==> config.mk <==
export PLATFORM = asap7
export DESIGN_NAME = wb_arbiter_buf
export DESIGN_NICKNAME = d
export VERILOG_FILES = /design/src/rtl/wb_arbiter_buf.sv
export SDC_FILE = /design/constraint.sdc
export NUM_CORES = 1
export LEC_CHECK = 0
export ABC_AREA = 1
export ABC_CLOCK_PERIOD_IN_PS = 460
export BUFFER_PORTS_ARGS = -buffer_cell BUFx4_ASAP7_75t_R
export CORE_UTILIZATION = 35
export CORNER = BC
export CTS_CLUSTER_DIAMETER = 20
export DETAILED_ROUTE_END_ITERATION = 7
export GPL_TIMING_DRIVEN = 0
export SYNTH_ARGS = -nofsm -noshare
export SYNTH_HDL_FRONTEND = slang
export SYNTH_SLANG_ARGS = --single-unit
export TNS_END_PERCENT = 1
==> constraint.sdc <==
# times in ps, capacitances in fF
create_clock -name CLK -period 460 [get_ports CLK]
set_input_delay 69 -clock CLK [delete_from_list [all_inputs] [get_ports CLK]]
set_output_delay 69 -clock CLK [all_outputs]
set_load 0.5 [all_outputs]
==> src/rtl/wb_arbiter_buf.sv <==
// Writeback collection stage: per-FU 2-entry FIFOs feeding up to NUM_WRITE register-file
// write ports per cycle, round-robin, never two writes to the same address in one cycle.
module wb_arbiter_buf #(
    parameter int unsigned DW        = 32,
    parameter int unsigned AW        = 5,
    parameter int unsigned NUM_FU    = 4,
    parameter int unsigned NUM_WRITE = 2
) (
    input  logic                      CLK,
    input  logic                      RST,
    input  logic [NUM_FU-1:0]         FU_VALID,
    output logic [NUM_FU-1:0]         FU_READY,
    input  logic [AW*NUM_FU-1:0]      FU_WADDR,
    input  logic [DW*NUM_FU-1:0]      FU_WDATA,
    input  logic                      STALL,
    output logic [NUM_WRITE-1:0]      WE,
    output logic [AW*NUM_WRITE-1:0]   WADDR,
    output logic [DW*NUM_WRITE-1:0]   WDATA,
    output logic                      BUSY
);
    localparam int unsigned PW = (NUM_FU > 1) ? $clog2(NUM_FU) : 1;

    logic [1:0]           cnt_q      [NUM_FU];
    logic [NUM_FU-1:0]    rd_q;
    logic [AW-1:0]        mem_addr_q [NUM_FU][2];
    logic [DW-1:0]        mem_data_q [NUM_FU][2];
    logic [AW-1:0]        head_addr  [NUM_FU];
    logic [DW-1:0]        head_data  [NUM_FU];
    logic [NUM_FU-1:0]    wr_idx;
    logic [NUM_FU-1:0]    push;
    logic [NUM_FU-1:0]    pop;
    logic [PW-1:0]        ptr_q, ptr_d;
    logic [NUM_WRITE-1:0]    gnt_we;
    logic [AW*NUM_WRITE-1:0] gnt_addr;
    logic [DW*NUM_WRITE-1:0] gnt_data;

    always_comb begin
        for (int i = 0; i < NUM_FU; i++) begin
            head_addr[i] = mem_addr_q[i][rd_q[i]];
            head_data[i] = mem_data_q[i][rd_q[i]];
            // Next free slot sits one past the head when a single entry is held.
            wr_idx[i]    = rd_q[i] ^ cnt_q[i][0];
            FU_READY[i]  = RST && (cnt_q[i] != 2'd2);
        end
        push = FU_VALID & FU_READY;
    end

    always_comb begin
        int          n;
        int          kint;
        logic [PW-1:0] k;
        logic [PW-1:0] last;
        logic        hit;
        logic        any;
        pop      = '0;
        gnt_we   = '0;
        gnt_addr = '0;
        gnt_data = '0;
        n        = 0;
        kint     = 0;
        k        = '0;
        hit      = 1'b0;
        any      = 1'b0;
        last     = ptr_q;
        for (int j = 0; j < NUM_FU; j++) begin
            kint = int'(ptr_q) + j;
            if (kint >= int'(NUM_FU)) kint = kint - int'(NUM_FU);
            k = PW'(kint);
            if (!STALL && cnt_q[k] != 2'd0 && n < int'(NUM_WRITE)) begin
                hit = 1'b0;
                for (int p = 0; p < NUM_WRITE; p++) begin
                    if (p < n && gnt_addr[p*AW +: AW] == head_addr[k]) hit = 1'b1;
                end
                if (!hit) begin
                    for (int p = 0; p < NUM_WRITE; p++) begin
                        if (p == n) begin
                            gnt_we[p]            = 1'b1;
                            gnt_addr[p*AW +: AW] = head_addr[k];
                            gnt_data[p*DW +: DW] = head_data[k];
                        end
                    end
                    pop[k] = 1'b1;
                    n      = n + 1;
                    last   = k;
                    any    = 1'b1;
                end
            end
        end
        ptr_d = ptr_q;
        if (any) ptr_d = (last == PW'(NUM_FU - 1)) ? '0 : last + PW'(1);
    end

    always_ff @(posedge CLK) begin
        if (!RST) begin
            ptr_q <= '0;
            rd_q  <= '0;
            WE    <= '0;
            WADDR <= '0;
            WDATA <= '0;
            for (int i = 0; i < NUM_FU; i++) cnt_q[i] <= '0;
        end else begin
            ptr_q <= ptr_d;
            WE    <= gnt_we;
            WADDR <= gnt_addr;
            WDATA <= gnt_data;
            for (int i = 0; i < NUM_FU; i++) begin
                if (pop[i]) rd_q[i] <= ~rd_q[i];
                cnt_q[i] <= cnt_q[i] + {1'b0, push[i]} - {1'b0, pop[i]};
            end
        end
    end

    // Storage needs no reset: counts gate every read.
    always_ff @(posedge CLK) begin
        for (int i = 0; i < NUM_FU; i++) begin
            if (push[i]) begin
                mem_addr_q[i][wr_idx[i]] <= FU_WADDR[i*AW +: AW];
                mem_data_q[i][wr_idx[i]] <= FU_WDATA[i*DW +: DW];
            end
        end
    end

    always_comb begin
        BUSY = |WE;
        for (int i = 0; i < NUM_FU; i++) BUSY = BUSY | (cnt_q[i] != 2'd0);
    end

endmodule

==> results of run 1 <==
power breakdown:
group,internal (mW),switching [mW]
clock network,0.521,0.475
logic,3.04,3.59
registers,2.35,0.382
logic make-up after synthesis:
kind of cell	Yosys count	share of synthesized area
AND/OR/NAND/NOR	1029	0.2750
AO/OA/AOI/OAI	998	0.3006
buffers and inverters	455	0.07806
flip-flops	388	0.3339
XOR/XNOR	26	0.01244
flip-flops by register name, indices dropped and copies added (netlist names), named ones only:
name        count
mem_addr_q     40
cnt_q           8
WADDR          10
rd_q            4
mem_data_q    256
WE              2
ptr_q           2
WDATA          64
stage by stage:
step                TNS, ps  utilization  power, mW  setup WS, ps
floorplan                 0            -      8.179         38.35
global placement     -775.5       0.3882      9.247        -31.26
detailed placement   -760.8       0.3882      9.269        -29.90
CTS                  -1.941       0.3995      10.26        -1.941
global route              0       0.4021      10.66        0.7074
finish                    0       0.4021      10.35         8.906
worst reg2reg max path, stage delays in order, from the launching register on:
cell and delay (ps):
DFFHQNx1 39, BUFx6f 18, AND2x4 25, NOR2x2 18
INVx4 17, BUFx6f 20, NOR2x1 19, NOR2x2 18
NAND2x2 15, BUFx6f 18, OAI21x1 13, XNOR2x2 28
NAND2x1 14, NOR2x1 11, NAND2x1 11, OAI21x1 14
NOR2x2 19, AOI21x1 14, OAI21x1 13, BUFx3 22
OAI21x1 19, NAND2x1 16, AOI21x1 17, AND2x2 21
NOR2x2 7
per-layer routing:
metal | track usage | vias up
M2 | 0.2723 | 14220
M4 | 0.02855 | 198
M3 | 0.2088 | 1497
M6 | 0 | 0
M5 | 0.01592 | 2
M7 | 0 | -
M1 | - | 9970
worst paths after layout:
path                            depth (start not counted)              start           endpoint  slack (ps)
worst max-delay path                                   24           ptr_q[0]        cnt_q[2][1]           9
worst min-delay path                                    3       FU_WDATA[58]  mem_data_q[1][58]          10
worst max register to register                         24           ptr_q[0]        cnt_q[2][1]           9
worst min register to register                          1  mem_data_q[2][62]  mem_data_q[2][62]          35
cells in the final DEF (no fill, tap or decap), types with 2 or more instances in the layout:
cell | Yosys | final
AO21x1 | 408 | 408
DFFHQNx1 | 388 | 384
NAND2x1 | 358 | 355
NOR2x1 | 328 | 326
OA21x2 | 263 | 263
INVx1 | 246 | 240
BUFx4 | 0 | 234
AND2x2 | 221 | 221
BUFx2 | 189 | 204
AOI21x1 | 198 | 198
OAI21x1 | 70 | 70
OR2x2 | 39 | 39
BUFx3 | 11 | 28
OAI22x1 | 24 | 24
BUFx16f | 0 | 20
NOR2x2 | 17 | 19
OR4x1 | 18 | 18
OA211x2 | 18 | 18
XOR2x2 | 17 | 17
AND3x1 | 17 | 17
NAND3x1 | 16 | 15
OA22x2 | 11 | 11
NAND2x2 | 6 | 9
BUFx4f | 2 | 9
INVx2 | 2 | 7
BUFx6f | 3 | 7
XNOR2x2 | 6 | 6
INVx3 | 1 | 5
NOR3x1 | 4 | 4
DFFHQNx2 | 0 | 4
OR3x1 | 3 | 3
AO32x1 | 3 | 3
BUFx8 | 0 | 3
INVx5 | 0 | 3
XOR2x1 | 2 | 2
BUFx12 | 0 | 2
layout make-up:
cell class	instances	share of cell area
Clock inverter	7	0.002200
Sequential cell	388	0.2946
Timing Repair Buffer	270	0.07034
Clock buffer	33	0.02197
Buffer	205	0.04071
Inverter	250	0.02899
Tap cell	286	0.02170
Multi-Input combinational cell	2053	0.5195
what timing repair did:
item                       4_1_cts  5_1_grt
setup buffers                    3       21
hold buffers                    12        0
pin swaps                        2        6
hold endpoints to repair        12        0
setup endpoints to repair       40       47
gates resized for setup          7       19
==> flow_metrics.tcl, run 1 <==
set metrics [dict create \
    synth_seq_cells 388 \
    diodes 0 \
    die-area_um2 1096 \
    die_h_um 33.11 \
    wl_um 10180 \
    hold_viol_final 0 \
    required_ps 524 \
    asyncSetResetFlopFracSynth 0 \
    postRouteAntennaNets 0 \
    powerDensity_nw_per_um2 26930 \
    synthCells 2896 \
    seq_area_um2 113.2 \
    tritoncts "done" \
    area_growth_pct 13.42 \
    wl_m3_um 4677 \
    vias 25880 \
    slowest_stage "DFFHQNx1" \
    status "completed" \
    viasPerCell 7.412 \
    ys_types 37 \
    die_w_um 33.11 \
    drv_cap 0 \
    critPathCaptureType "flop" \
    worst_path_largest_cell_delay_ps 39 \
    cts_buffers 22 \
    cp-start-kind "flop" \
    wl_per_cell_um 2.916 \
    synth_top_cells_by_area "DFFHQNx1 33%, AO21x1 11%, NAND2x1 9.2%" \
    clk_pin_slew_worst_paths_ps 15 \
    fin_crit_sh 0.9806 \
    ioPinCount 236 \
    postPlaceCellArea_um2 371.0 \
    dp_hpwl_um 8300 \
    synth_top_area_frac 0.3339 \
    worstPathMaxFanout 10 \
    initialDrtViolationCount 447 \
    fin_crit_ps 451.1 \
    syn_area_per_cell_um2 0.1170 \
    cts_sinks 388 \
    synth_most_common_cell "AO21x1" \
    hp-class "in -> reg" \
    drt-m2-wl_um 4310 \
    fin_area_um2 384.3 \
    final.setup_skew_ps 8.684 \
    num_rows 114 \
    drv_slew 0 \
    setup_viol 0 \
    nNetsFinal 3345 \
    critPathKind "reg -> reg" \
    multi_input_area_um2 199.7 \
    yosysTopAreaCell "DFFHQNx1" \
    drc_errors 0 \
    io_buffers 234 \
    leakagePower_nw 246.4 \
    clock_latency_ps 75 \
    root_buffer "BUFx8" \
    core_area_um2 955.7 \
    syn_nets 3051 \
    dr.pass1.iters 6 \
    wl_m4_um 979 \
    hold_ws_ps 10.29 \
    globalRouteOverflowTotal 0 \
    path_cells "BUFx6f -> AND2x4 -> NOR2x2 -> INVx4 -> BUFx6f -> NOR2x1 -> NOR2x2 -> NAND2x2 -> BUFx6f -> OAI21x1 -> XNOR2x2 -> NAND2x1 -> NOR2x1 -> NAND2x1 -> OAI21x1 -> NOR2x2 -> AOI21x1 -> OAI21x1 -> BUFx3 -> OAI21x1 -> NAND2x1 -> AOI21x1 -> AND2x2 -> NOR2x2" \
    ys_seq_area_frac 0.3339 \
    grt_pass1_vias 22360 \
    synth_area_um2 338.8 \
    yosysWarnings 1 \
    layout-drive-gt1-share 0.3537 \
    cp.arrival_ps 515 \
    path_buf_inv 5 \
    place_congestion 0.6418 \
    htree_levels 1 \
    synth_flop_cell "DFFHQNx1" \
    rsz0062_at_grt "false" \
    grt_max_degree 25 \
    placed_cells 3416 \
    stdcell_count 3492 \
    path_delay_family "simple AND/OR/NAND/NOR gates" \
    start_util 0.3545 \
    max_freq_ghz 2.217 \
    grt_use_total 0.1080 \
    max-slew-margin-rel 0.7343 \
    netlist_top_cells_count "408 x AO21x1, 388 x DFFHQNx1, 358 x NAND2x1, 328 x NOR2x1, 263 x OA21x2" \
    n_fill_cell 5050 \
    irDropWorstVdd_v 0.007771 \
    clockBufferDepth 3 \
    worst_pin_slew_ps 85.04 \
    grt_first_pass_wirelength_um 14380 \
]
(Power assumes the default switching activity.)
==> run 2, diff against run 1 <==
--- a/config.mk
+++ b/config.mk
@@ -13,6 +13,7 @@
 export CTS_CLUSTER_DIAMETER = 20
 export DETAILED_ROUTE_END_ITERATION = 7
 export GPL_TIMING_DRIVEN = 0
+export REMOVE_ABC_BUFFERS = 1
 export SYNTH_ARGS = -nofsm -noshare
 export SYNTH_HDL_FRONTEND = slang
 export SYNTH_SLANG_ARGS = --single-unit
==> run 2 against run 1 <==
Net effect: the flow now finishes with violations (negative setup slack); flip-flop and latch count unchanged; sequential power about the same; fmax down 5.0%; count of clock-buffer cells in the layout up 2; register-to-register slack worse by 24 ps; clock skew up 0.55 ps; global-route usage about the same; final cell count down 1.6%; total power up 3.0%; clock power up 8%; routed wire length up 0.29%; sequential share of layout area down 0.87 points; critical path type unchanged.
==> flow_metrics.tcl, run 2 (synthesis gave the netlist of run 1 again) <==
set metrics [dict create \
    status "complete, but fails checks" \
    violations "negative setup slack" \
    place_ws_ps -400.1 \
    setup_ws_ps -14.92 \
    nNetsFinal 3286 \
    wl_m4_um 979 \
    grt_max_degree 75 \
    initialDrtViolationCount 347 \
    die_h_um 33.11 \
    critPathKind "reg -> reg" \
    die-area_um2 1096 \
    hold_viol_final 0 \
    num_rows 114 \
    multi_input_area_um2 201.5 \
    wl_per_cell_um 2.974 \
    diodes 0 \
    setup_viol 37 \
    layout-drive-gt1-share 0.3493 \
    final_cell_mix "407 x AO21x1, 382 x DFFHQNx1, 341 x NAND2x1" \
    seq_area_um2 113.3 \
    place_congestion 0.5550 \
    rsz0062_at_grt "true" \
    ioPinCount 236 \
    htree_levels 1 \
    critPathCaptureType "flop" \
    globalRouteOverflowTotal 0 \
    start_util 0.3545 \
    p_total_mw 10.66 \
    cts_buffers 24 \
    grt_first_pass_wirelength_um 14240 \
    irDropWorstVdd_v 0.006604 \
    worstPathMaxFanout 7 \
    dr.pass1.iters 5 \
    wl_um 10210 \
    cts_sinks 388 \
    required_ps 519 \
    io_buffers 235 \
    dp_hpwl_um 6315 \
    clk_pin_slew_worst_paths_ps 17 \
    cp-start-kind "flop" \
    drt-m2-wl_um 4170 \
    drv_cap 0 \
    grt_use_total 0.1078 \
    slowest_stage "DFFHQNx2" \
    core_area_um2 955.7 \
    largest_reg_flops 256 \
    wl_m3_um 4692 \
    drc_errors 0 \
    max-slew-margin-rel 0.4340 \
    fin_crit_ps 474.9 \
    max_freq_ghz 2.106 \
    final_common_cell "AO21x1" \
    drv_slew 0 \
    fin_crit_sh 1.032 \
    clock_latency_ps 79 \
    tritoncts "done" \
    cp.arrival_ps 533 \
    powerDensity_nw_per_um2 26890 \
    postRouteAntennaNets 0 \
    vias 25810 \
    postPlaceCellArea_um2 368.9 \
    hp-class "in -> reg" \
    final.setup_skew_ps 9.235 \
    leakagePower_nw 268.0 \
    worst_pin_slew_ps 181.1 \
    grt_pass1_vias 22360 \
    dr.max_layer_used "M6" \
    path_cells "BUFx16f -> INVx11 -> BUFx16f -> NAND2x2 -> AOI21x1 -> OAI21x1 -> NAND2x1 -> XOR2x2 -> NOR2x1 -> NAND2x1 -> OAI21x1 -> BUFx6f -> NAND3x2 -> NOR2x1 -> AO21x2 -> BUFx6f -> XNOR2x1 -> NAND2x1 -> OAI21x1 -> BUFx6f -> NOR2x2 -> INVx4 -> OA21x2 -> NOR2x2" \
    root_buffer "BUFx8" \
    n_fill_cell 4957 \
    fin_area_um2 396.3 \
    clockBufferDepth 3 \
    die_w_um 33.11 \
    worst_path_largest_cell_delay_ps 48 \
    viasPerCell 7.513 \
    area_growth_pct 16.96 \
]
run 2: cell count changes in the layout (fill, tap and decap cells not counted), moves of 3 or more:
| cell | previous run | this run |
|---|---|---|
| BUFx16f | 20 | 49 |
| INVx1 | 240 | 236 |
| BUFx3 | 28 | 90 |
| DFFHQNx3 | 0 | 3 |
| NAND2x2 | 9 | 26 |
| INVx3 | 5 | 2 |
| BUFx6f | 7 | 10 |
| BUFx2 | 204 | 15 |
| NAND2x1 | 355 | 341 |
| BUFx4f | 9 | 5 |
| BUFx12f | 0 | 12 |
| CKINVDCx16 | 0 | 3 |
| BUFx8 | 3 | 10 |
| INVx6 | 0 | 14 |
run 2: power by group:
group | switching (mW) | internal [mW]
clock | 0.507 | 0.571
combinational | 3.52 | 3.31
sequential | 0.397 | 2.35
total | 4.42 | 6.23
run 2: final cells by class:
type	count	share of cell area
inverters	250	0.03330
flip-flops and latches	388	0.2858
repair inverters	13	0.003606
multi-input cells	2058	0.5085
well taps	286	0.02104
clock inverters	9	0.004010
clock buffers	35	0.02303
repair buffers	396	0.1207
run 2: critical path: cells and delay by family, from the launching register on:
family | cells | cell delay [ps]
AOI/OAI and AO/OA | 6 | 103
xor gates and xnor gates | 2 | 40
buffers and inverters | 7 | 104
DFF | 1 | 48
and+or+nand+nor | 9 | 118
run 2: per-stage QoR:
step	cells	hold slack, ps	TNS (ps)	util
after floorplan	2691	33.99	-64296	-
after global placement	3212	34.66	-119404	0.3722
after detailed placement	3255	35.06	-30001	0.3860
after CTS	3412	0.2950	-0.5634	0.4114
after global routing	3435	2.915	-886.6	0.4146
final	3435	6.958	-241.0	0.4146
run 2: path summary, 6_finish.rpt:
path	startpoint	endpoint	slack (ps)	depth (start not counted)
max reg2reg	rd_q[0]	WDATA[36]	-15	24
min	FU_WDATA[103]	mem_data_q[3][39]	7	3
min reg2reg	mem_data_q[3][35]	mem_data_q[3][35]	35	1
max	rd_q[0]	WDATA[36]	-15	24
run 2: routing by layer:
| metal | GRT usage | vias to the layer above |
|---|---|---|
| M1 | - | 9858 |
| M2 | 0.2633 | 14270 |
| M3 | 0.2117 | 1421 |
| M4 | 0.02471 | 257 |
| M5 | 0.02521 | 4 |
| M6 | 0 | 0 |
| M7 | 0 | - |
run 2: what timing repair did:
action | in CTS | in global routing
pin swaps | 47 | 28
hold buffers | 11 | 0
setup buffers | 87 | 18
setup endpoints to repair | 92 | 55
gates cloned | 22 | 4
gates resized for setup | 122 | 10
endpoints found under the hold margin | 11 | 0
==> run 3, diff against run 2 <==
--- a/config.mk
+++ b/config.mk
@@ -8,6 +8,7 @@
 export ABC_AREA = 1
 export ABC_CLOCK_PERIOD_IN_PS = 460
 export BUFFER_PORTS_ARGS = -buffer_cell BUFx4_ASAP7_75t_R
+export CORE_MARGIN = 0.5
 export CORE_UTILIZATION = 35
 export CORNER = BC
 export CTS_CLUSTER_DIAMETER = 20
==> run 3 against run 2 <==
Net effect: core utilization down 0.62 points; register-to-register slack is essentially flat; fmax rose by 0.13%; the run still ends with negative setup slack unresolved; largest power group unchanged; critical path depth stayed put.
==> flow_metrics.tcl, run 3 (synthesis gave the netlist of run 1 again) <==
set metrics [dict create \
    status "complete, but fails checks" \
    violations "negative setup slack" \
    clockBufferDepth 3 \
    ioPinCount 236 \
    diodes 0 \
    globalRouteOverflowTotal 0 \
    power.share.switching 0.4100 \
    core_area_um2 964.1 \
    power_frac_clock 0.108 \
    grt_max_degree 75 \
    initialDrtViolationCount 344 \
    postPlaceCellArea_um2 368.8 \
    grt_pass1_vias 22160 \
    num_rows 115 \
    fin_tns_setup_ps -260.2 \
    internal_power_mw 6.273 \
    cts_buffers 24 \
    final_common_cell "AO21x1" \
    irDropWorstVdd_v 0.006390 \
    rsz0062_at_grt "true" \
    crit_top_cell "AOI21x1" \
    setup_ws_ps -14.30 \
    min_from "FU_WDATA[97]" \
    place_congestion 0.5624 \
    drv_cap 0 \
    clk_pin_slew_worst_paths_ps 17 \
    cp.arrival_ps 537 \
    wl_m3_um 4575 \
    htree_levels 1 \
    dr.pass1.iters 4 \
    leakagePower_nw 265.5 \
    fin_crit_ps 474.3 \
    area_growth_pct 16.23 \
    r2r_end "cnt_q[2][1]" \
    p_comb_frac 0.634 \
    wl_m4_um 836 \
    hold_viol_final 0 \
    io_buffers 235 \
    fin_area_um2 393.8 \
    grt_first_pass_wirelength_um 13560 \
    critPathKind "reg -> reg" \
    drv_slew 0 \
    max_freq_ghz 2.108 \
    worstPathMaxFanout 17 \
    viasPerCell 7.435 \
    fin_crit_sh 1.031 \
    path_cells "BUFx16f -> CKINVDCx8 -> BUFx12f -> NAND2x2 -> AOI21x1 -> OAI21x1 -> NAND2x1 -> XOR2x2 -> NOR2x1 -> NAND2x1 -> OAI21x1 -> BUFx12 -> NAND3x2 -> NOR2x1 -> AO21x2 -> XOR2x2 -> NOR2x1 -> AOI21x1 -> BUFx6f -> AOI21x1 -> NAND2x1 -> AOI21x1 -> AND2x2 -> NOR2x2" \
    n_fill_cell 5052 \
    cts_sinks 388 \
    tritoncts "done" \
    hold_path_depth 3 \
    powerDensity_nw_per_um2 27000 \
    nNetsFinal 3248 \
    postRouteAntennaNets 0 \
    reg2regPathDepth 24 \
    cp.depth 24 \
    final.setup_skew_ps 8.408 \
    hold_end "mem_data_q[3][33]" \
    drc_errors 0 \
    reg2reg_from "rd_q[0]" \
    layout-drive-gt1-share 0.3382 \
    path_delay_family "simple AND/OR/NAND/NOR gates" \
    worst_pin_slew_ps 172.7 \
    wl_per_cell_um 2.840 \
    critPathCaptureType "flop" \
    dp_hpwl_um 6287 \
    slowest_stage "DFFHQNx2" \
    wl_um 9653 \
    switchingPower_mw 4.360 \
    largest_reg_flops 256 \
    die-area_um2 1031 \
    p_seq_frac 0.258 \
    start_util 0.3514 \
    required_ps 522 \
    die_w_um 32.11 \
    reg2reg_setup_slack_ps -14 \
    setup_viol 32 \
    cp-start-kind "flop" \
    p_total_mw 10.63 \
    grt_use_total 0.1089 \
    drt-m2-wl_um 3911 \
    hold_ws_ps 9.993 \
    root_buffer "BUFx8" \
    clock_latency_ps 76 \
    final_cell_mix "407 x AO21x1, 382 x DFFHQNx1, 347 x NAND2x1" \
    path_buf_inv 5 \
    worst_path_largest_cell_delay_ps 48 \
    die_h_um 32.11 \
    max-slew-margin-rel 0.4603 \
    hp-class "in -> reg" \
    vias 25270 \
]
run 3: worst max-delay path by stage:
stage / start / endpoint / slack [ps]
after floorplan: ptr_q[0] / WADDR[7] / -740
final: rd_q[0] / cnt_q[2][1] / -14
after detailed placement: ptr_q[0] / WDATA[57] / -417
after global placement: ptr_q[0] / WDATA[42] / -1164
after CTS: ptr_q[0] / cnt_q[1][1] / -14
after global routing: ptr_q[0] / cnt_q[1][1] / -23
run 3: worst register-to-register path, delay by kind of cell, from the launching register on:
family	cells	stage delay, ps
compound gates	7	109
xor+xnor	2	56
buf+inv	5	102
flops	1	48
simple gates	10	148
run 3: timing repair:
| action | CTS | global route |
|---|---|---|
| resized for setup | 64 | 25 |
| setup buffers | 57 | 20 |
| hold buffers | 0 | 0 |
| cloned | 17 | 3 |
| setup endpoints to repair | 92 | 58 |
| pin swaps | 37 | 28 |
run 3: power by group through the flow:
stage | clock [mW] | combinational (mW) | sequential (mW)
floorplan | 0 | 5.46 | 2.86
global placement | 0 | 6.80 | 2.98
detailed placement | 0 | 6.30 | 2.83
CTS | 1.16 | 6.63 | 2.74
global route | 1.20 | 7.01 | 2.78
finish | 1.15 | 6.74 | 2.74
run 3: per-stage QoR:
step / instances / utilization / worst slack, ps
floorplan: 2691 / - / -739.5
global placement: 3214 / 0.3690 / -1164
detailed placement: 3258 / 0.3825 / -417.2
CTS: 3374 / 0.4040 / -14.21
global route: 3399 / 0.4085 / -23.44
finish: 3399 / 0.4085 / -14.30
run 3: layout make-up:
cell class                      count  area, µm²  area share
Clock buffer                       35      10.02     0.02543
Clock inverter                      9      1.633    0.004146
Inverter                          250      12.42     0.03154
Multi-Input combinational cell   2061      201.2      0.5110
Sequential cell                   388      113.3      0.2876
Tap cell                          288      8.398     0.02132
Timing Repair Buffer              361      46.12      0.1171
Timing Repair inverter              7     0.7290    0.001851
run 3: layer usage:
layer,GRT usage,part of all wire,vias to the layer above
M1,-,-,9784
M2,0.2631,0.41,13970
M3,0.2219,0.47,1323
M4,0.02092,0.087,195
M5,0.02333,0.034,2
M6,0,0,0
M7,0,0,-
